## src/rtl/pchb_req_driver.sv

```systemverilog
// Clocked four-phase RZ initiator for a PCHB stage: accepts operands on valid/ready, drives a/b/en/req.
// Returns the captured result on valid/ready. in_ready stays low until the result is drained.
module pchb_req_driver #(
  parameter int WIDTH       = 4,
  parameter int SYNC_STAGES = 2,
  parameter int TIMEOUT     = 255
) (
  input  logic             clk,
  input  logic             reset_n,
  input  logic             in_valid,
  output logic             in_ready,
  input  logic [WIDTH-1:0] in_a,
  input  logic [WIDTH-1:0] in_b,
  output logic [WIDTH-1:0] a,
  output logic [WIDTH-1:0] b,
  output logic             en,
  output logic             req,
  input  logic             ack,
  input  logic [WIDTH-1:0] sum,
  output logic             out_valid,
  input  logic             out_ready,
  output logic [WIDTH-1:0] out_sum,
  output logic             busy,
  output logic             timeout_err
);

  localparam int TW = $clog2(TIMEOUT + 1);

  typedef enum logic [2:0] {
    IDLE   = 3'd0,
    SETUP  = 3'd1,
    REQ_HI = 3'd2,
    REQ_LO = 3'd3,
    RESULT = 3'd4,
    ERR    = 3'd5
  } state_t;

  state_t                 state;
  logic [SYNC_STAGES-1:0] ack_sync;
  logic                   ack_s;
  logic [TW-1:0]          timer;
  logic                   timed_out;

  assign ack_s     = ack_sync[SYNC_STAGES-1];
  assign timed_out = (timer == TW'(TIMEOUT));

  // ack comes straight from the asynchronous stage; only the last flop is trusted
  always_ff @(posedge clk or negedge reset_n) begin
    if (!reset_n) begin
      ack_sync <= '0;
    end else begin
      ack_sync <= {ack_sync[SYNC_STAGES-2:0], ack};
    end
  end

  always_ff @(posedge clk or negedge reset_n) begin
    if (!reset_n) begin
      state       <= IDLE;
      in_ready    <= 1'b0;
      a           <= '0;
      b           <= '0;
      en          <= 1'b0;
      req         <= 1'b0;
      out_valid   <= 1'b0;
      out_sum     <= '0;
      busy        <= 1'b0;
      timeout_err <= 1'b0;
      timer       <= '0;
    end else begin
      case (state)
        IDLE: begin
          in_ready <= 1'b1;
          if (in_valid && in_ready) begin
            a        <= in_a;
            b        <= in_b;
            en       <= 1'b1;
            busy     <= 1'b1;
            in_ready <= 1'b0;
            state    <= SETUP;
          end
        end
        // one cycle of data setup on a/b before req rises
        SETUP: begin
          req   <= 1'b1;
          timer <= '0;
          state <= REQ_HI;
        end
        REQ_HI: begin
          if (ack_s) begin
            out_sum <= sum;
            req     <= 1'b0;
            timer   <= '0;
            state   <= REQ_LO;
          end else if (timed_out) begin
            req         <= 1'b0;
            en          <= 1'b0;
            timeout_err <= 1'b1;
            state       <= ERR;
          end else begin
            timer <= timer + TW'(1);
          end
        end
        REQ_LO: begin
          if (!ack_s) begin
            en        <= 1'b0;
            out_valid <= 1'b1;
            state     <= RESULT;
          end else if (timed_out) begin
            en          <= 1'b0;
            timeout_err <= 1'b1;
            state       <= ERR;
          end else begin
            timer <= timer + TW'(1);
          end
        end
        RESULT: begin
          if (out_ready) begin
            out_valid <= 1'b0;
            busy      <= 1'b0;
            in_ready  <= 1'b1;
            state     <= IDLE;
          end
        end
        // sticky: only reset_n leaves this state
        ERR: begin
          req <= 1'b0;
          en  <= 1'b0;
        end
        default: begin
          state <= IDLE;
        end
      endcase
    end
  end

endmodule

```

## config.mk

```make
export PLATFORM = ihp-sg13g2
export DESIGN_NAME = pchb_req_driver
export DESIGN_NICKNAME = d
export VERILOG_FILES = /design/src/rtl/pchb_req_driver.sv
export SDC_FILE = /design/constraint.sdc
export NUM_CORES = 1
export LEC_CHECK = 0
export BUFFER_PORTS_ARGS = -buffer_cell sg13g2_buf_2
export CAP_MARGIN = 30
export CORE_MARGIN = 20
export CORE_UTILIZATION = 35
export CTS_CLUSTER_DIAMETER = 120
export DETAILED_ROUTE_END_ITERATION = 7
export HOLD_SLACK_MARGIN = 0.12
export PLACE_DENSITY = 0.6
export SYNTH_ARGS = -nofsm -noshare
export SYNTH_HDL_FRONTEND = slang
export SYNTH_SLANG_ARGS = --single-unit
export TNS_END_PERCENT = 100
```

## constraint.sdc

```tcl
create_clock -name clk -period 1.45 [get_ports clk]
set_input_delay 0.0725 -clock clk [delete_from_list [all_inputs] [get_ports clk]]
set_output_delay 0.0725 -clock clk [all_outputs]
set_load 0.05 [all_outputs]
```

After elaboration in Yosys (flattened, before gate mapping) --
Index checks and enable logic that the tools add are counted.
Storage, ports and cells: register bits after elaboration 31, bits of input ports 17, output and inout bits 18, logic and storage cells 73
Cells by class: add/subtract/negate cells 1, equal/unequal tests 12, muxes and demuxes 29, bitwise logic cells 1, reductions and logical operators 18
Operators with widths (count):
- two-way mux 8 bit | 3
- one-hot mux 8 bit (3 select lines) | 1
- one-hot mux 3 bit (6 select lines) | 1
- two-way mux 3 bit | 5
- AND reduction 3 bit | 5
- two-way mux 1 bit | 13
- != test 2 bit, second input constant | 5
- AND reduction 2 bit | 5
- adder 8 x 1 -> 8 bit, second input constant | 1
- == test 8 bit, second input constant | 1
- one-hot mux 1 bit (2 select lines) | 4
- == test 3 x 2 -> 1 bit, second input constant | 2
- == test 3 bit, second input constant | 2
- nonzero test 2 bit | 3
- nonzero test 3 bit | 2
- one-hot mux 1 bit (4 select lines) | 1
- nonzero test 4 bit | 1
- == test 3 x 1 -> 1 bit, second input constant | 1
- logical NOT 3 bit | 1
- != test 3 bit, second input constant | 1
- one-hot mux 1 bit (3 select lines) | 1
- logical AND 1 bit | 1
- inverter 1 bit | 1

Depth between registers and ports, before layout --
depth after elaboration 4, gate-level depth with buffers 7

Worst setup path after synthesis --
No wires, ideal clock.
path kind register -> register, start reg in_ready, end reg a[0], library setup time 0.123 ns, data arrival time 0.935 ns, required time 1.327 ns, setup slack 0.392 ns, stages on the path, launching flop included 4, clock period less this slack 1.058 ns, cells stage by stage dfrbpq_1 nand2_1 nor3_2 mux2_1
Between the ends: cells in the longest elaborated chain, start to end 2
RTL lines:
- start, declared | RTL line 11 | output logic in_ready,
- start signal, assigned | RTL line 59 | in_ready <= 1'b0;
- start signal, assigned | RTL line 72 | in_ready <= 1'b1;
- start signal, assigned | RTL line 78 | in_ready <= 1'b0;
- logical AND 1 bit | RTL line 73 | if (in_valid && in_ready) begin
- AND reduction 2 bit (no source line)
- end signal, assigned | RTL line 74 | a <= in_a;
- end, declared | RTL line 14 | output logic [WIDTH-1:0] a,
No other way between the ends. A chain may end at the register's enable or synchronous reset.

Final worst setup path --
start reg state[2], end reg timer[5]
Between the ends: cells in the longest elaborated chain, start to end 3, elaborated cells between the ends (all ways) 7
RTL lines:
- start, declared | RTL line 38 | state_t state;
- start signal, assigned | RTL line 58 | state <= IDLE;
- start signal, assigned | RTL line 79 | state <= SETUP;
- start signal, assigned | RTL line 86 | state <= REQ_HI;
- == test 3 x 2 -> 1 bit or == test 3 x 1 -> 1 bit (tied branches) | RTL line 70 | case (state)
- != test 2 bit (no source line) or nonzero test 3 bit (tied branches)
- AND reduction 2 bit (no source line)
- end signal, assigned | RTL line 100 | timer <= timer + TW'(1);
- end signal, assigned | RTL line 113 | timer <= timer + TW'(1);
- end, declared | RTL line 41 | logic [TW-1:0] timer;
Parallel ways exist; a longest one is shown, timed or not.

==> out/qor.txt <==
Kind of end point of the critical path: register
Crit Path Category: register to register
Largest clock skew in the final design: 4.850 ps
Initial antenna violation count: 0
Root buf cell: sg13g2_buf_4
Commonest cells post-synth: sg13g2_dfrbpq_1, sg13g2_a21oi_1, sg13g2_mux2_1, sg13g2_o21ai_1, sg13g2_nand2_1
Achievable clock frequency: 0.8095 GHz
Register bit total from synthesis: 31
Peak per-stage delay on the critical path: 380 ps
Transition at the pin with the smallest max-transition slack: 437.3 ps
Post-CTS resize count: 0
Later-pin clock latency in the skew report: 220 ps
Post-Synthesis Cell Area: 0.002653 mm²
Clk sink count: 31
Tightest slew margin relative to the limit: 0.8256
Library cell occupying the most area in the post-synthesis netlist: sg13g2_dfrbpq_1
Count of TritonRoute iterations in the first routing pass: 4
Top flip-flop cell by instance count after synthesis: sg13g2_dfrbpq_1
Post-Syn Nets: 161
Post-CTS Hold Buffers: 16
Library cells used by synthesis: 24
Final weighted congestion in routability-driven placement: 0.5639
Std-Cell Core Area: 0.007225 mm²
Power Density: 979.7 mW/mm²
Via count of the first global-routing pass: 1262
Filler instances: 415
Row count: 22
Global-route total usage across every layer: 0.04536
Summed negative setup slack over all endpoints: 0 ps
Cell family with the largest share of critical-path delay: simple AND/OR/NAND/NOR gates
WL final: 4.925 mm
Critical-path maximum fanout: 8
Horizontal extent of the die: 127.1 µm
Worst vdd rail ir drop: 8420 µV
DRC violations left: 0
Number of post-CTS setup repair buffers: 0
Average cell area after synthesis: 18.42 µm²
Clk slew on worst S/H paths: 40 ps
Number of standard cells in the final layout excluding fillers: 208
Maximum number of pins on one net before global-route repair: 9
Number of max-fanout violations in the final report: 0
Iter 0 DRT Violations: 82
Final period utilization: 0.8520
Cell with the biggest individual delay on the critical path: sg13g2_nor3_1
Gate Count Post-Synth: 144
Io pins: 35
First-pass GRT wire length: 7.869 mm
Area taken by flip-flops and latches: 0.001519 mm²
Via density per instance: 5.793
Final-layout worst hold slack: 189.3 ps
Aggregate global routing overflow: 0
Initial Util: 0.3672
Clock buffers created by TritonCTS: 9
Proportion of layout cells with a drive suffix above 1: 0.2115
Number of well-tap cells placed: 0
Setup violators final: 0
# H-tree levels: 3
Required arrival time at the worst endpoint: 1530 ps
Pins Over Slew Limit: 0
TritonCTS clock tree: done
Cell types occupying the most area after synthesis: sg13g2_dfrbpq_1, sg13g2_mux2_1, sg13g2_a21oi_1, sg13g2_o21ai_1, sg13g2_nand2_1
Leakage power of the design: 265.1 nW
Result of the run: complete, no violations
Unrepaired setup endpoints after global routing: false
Post-layout util: 0.4633
DP Wirelength: 3.775 mm
Sequential-to-total area share from yosys stat: 0.5725
Port-buffer cells: 34
Class of the worst hold path: register to register
Longest Clk Path Bufs: 2
Crit start category: register
Y dimension of the die: 127.1 µm
Antenna fix cells: 0
Synth warnings: 1
Area fraction of the dominant cell type after synthesis: 0.5725
Buf+Inv Stages, Crit Path: 1
Most frequent cell after synthesis: sg13g2_dfrbpq_1
Number of cells after detailed placement: 182
Detailed-route wire length per cell: 23.68 µm
Max Cap Viol: 0
Final Hold Viols: 0
Post-layout minimum cycle time: 1235 ps
Total power draw: 0.003279 W
Layout area overhead: 26.20%
Arrival @ worst endpoint: 1320 ps
Area of the die: 0.01614 mm²
DR vias: 1205
Number of nets at the end of the flow: 226
Detail Route Antenna Nets: 0
Area of combinational cells with multiple inputs: 996.1 µm²
Chain of cells forming the critical path: nand2b_1 -> nor3_1 -> buf_1 -> o21ai_1 -> a22oi_1
[per-layer routing]
layer   up-vias  track usage  routed length (µm)
Metal1      654            -                   -
Metal2      541       0.1150                2677
Metal3       10      0.07178                2181
Metal4        0            0                  66
Metal5        -            0                   0
[cell usage in the layout (no fill, tap or decap), types with 5 or more instances in the layout]
master / count
sg13g2_buf_4: 9
sg13g2_nand3_1: 8
sg13g2_o21ai_1: 12
sg13g2_dlygate4sd3_1: 16
sg13g2_a21oi_1: 13
sg13g2_buf_2: 34
sg13g2_mux2_1: 12
sg13g2_inv_1: 11
sg13g2_dfrbpq_1: 31
sg13g2_buf_1: 10
sg13g2_nor2_1: 9
sg13g2_a22oi_1: 5
sg13g2_nor3_1: 5
sg13g2_nand2_1: 11
sg13g2_nand2b_1: 6
[final timing paths]
| check | startpoint | endpoint | slack (ps) | depth (start not counted) |
|---|---|---|---|---|
| min in group asynchronous | reset_n | timer[6] | 420 | 2 |
| max in group asynchronous | reset_n | timer[2] | 740 | 3 |
| worst min-delay path | ack_sync[0] | ack_sync[1] | 190 | 0 |
| worst min register to register | ack_sync[0] | ack_sync[1] | 190 | 0 |
| worst max register to register | state[2] | timer[5] | 210 | 5 |
| worst max-delay path | state[2] | timer[5] | 210 | 5 |
[final cells by class]
| type | instances | share of cell area |
|---|---|---|
| flip-flops and latches | 31 | 0.4537 |
| clock buffers | 9 | 0.03902 |
| multi-input cells | 97 | 0.2976 |
| clock inverters | 1 | 0.001626 |
| inverters | 10 | 0.01626 |
| repair buffers | 60 | 0.1919 |
[power by group]
part / switching (W) / internal (W)
registers: 0.000130 / 0.00155
clock network: 0.000201 / 0.000228
logic: 0.000744 / 0.000421
total: 0.00107 / 0.00220
[state kept, by name (all words and copies together), names as in the netlist]
register / cells
a: 4
ack_sync: 2
b: 4
busy: 1
en: 1
in_ready: 1
out_sum: 4
out_valid: 1
req: 1
state: 3
timeout_err: 1
timer: 8
[kinds of logic after synthesis]
kind of cell	after synthesis	synth area share
AND/OR/NAND/NOR	53	0.1779
flip-flops	31	0.5725
multiplexers	12	0.08209
AO/OA/AOI/OAI	32	0.1155
buffers and inverters	16	0.05199
[through the flow]
stage	setup WS, ps	area, µm²
after global routing	119.5	3348
after global placement	305.5	2950
after floorplan	392.1	2653
after detailed placement	235.6	2950
after CTS	222.2	3348
final	214.6	3348
No activity file was read; power rests on OpenSTA's default activity.
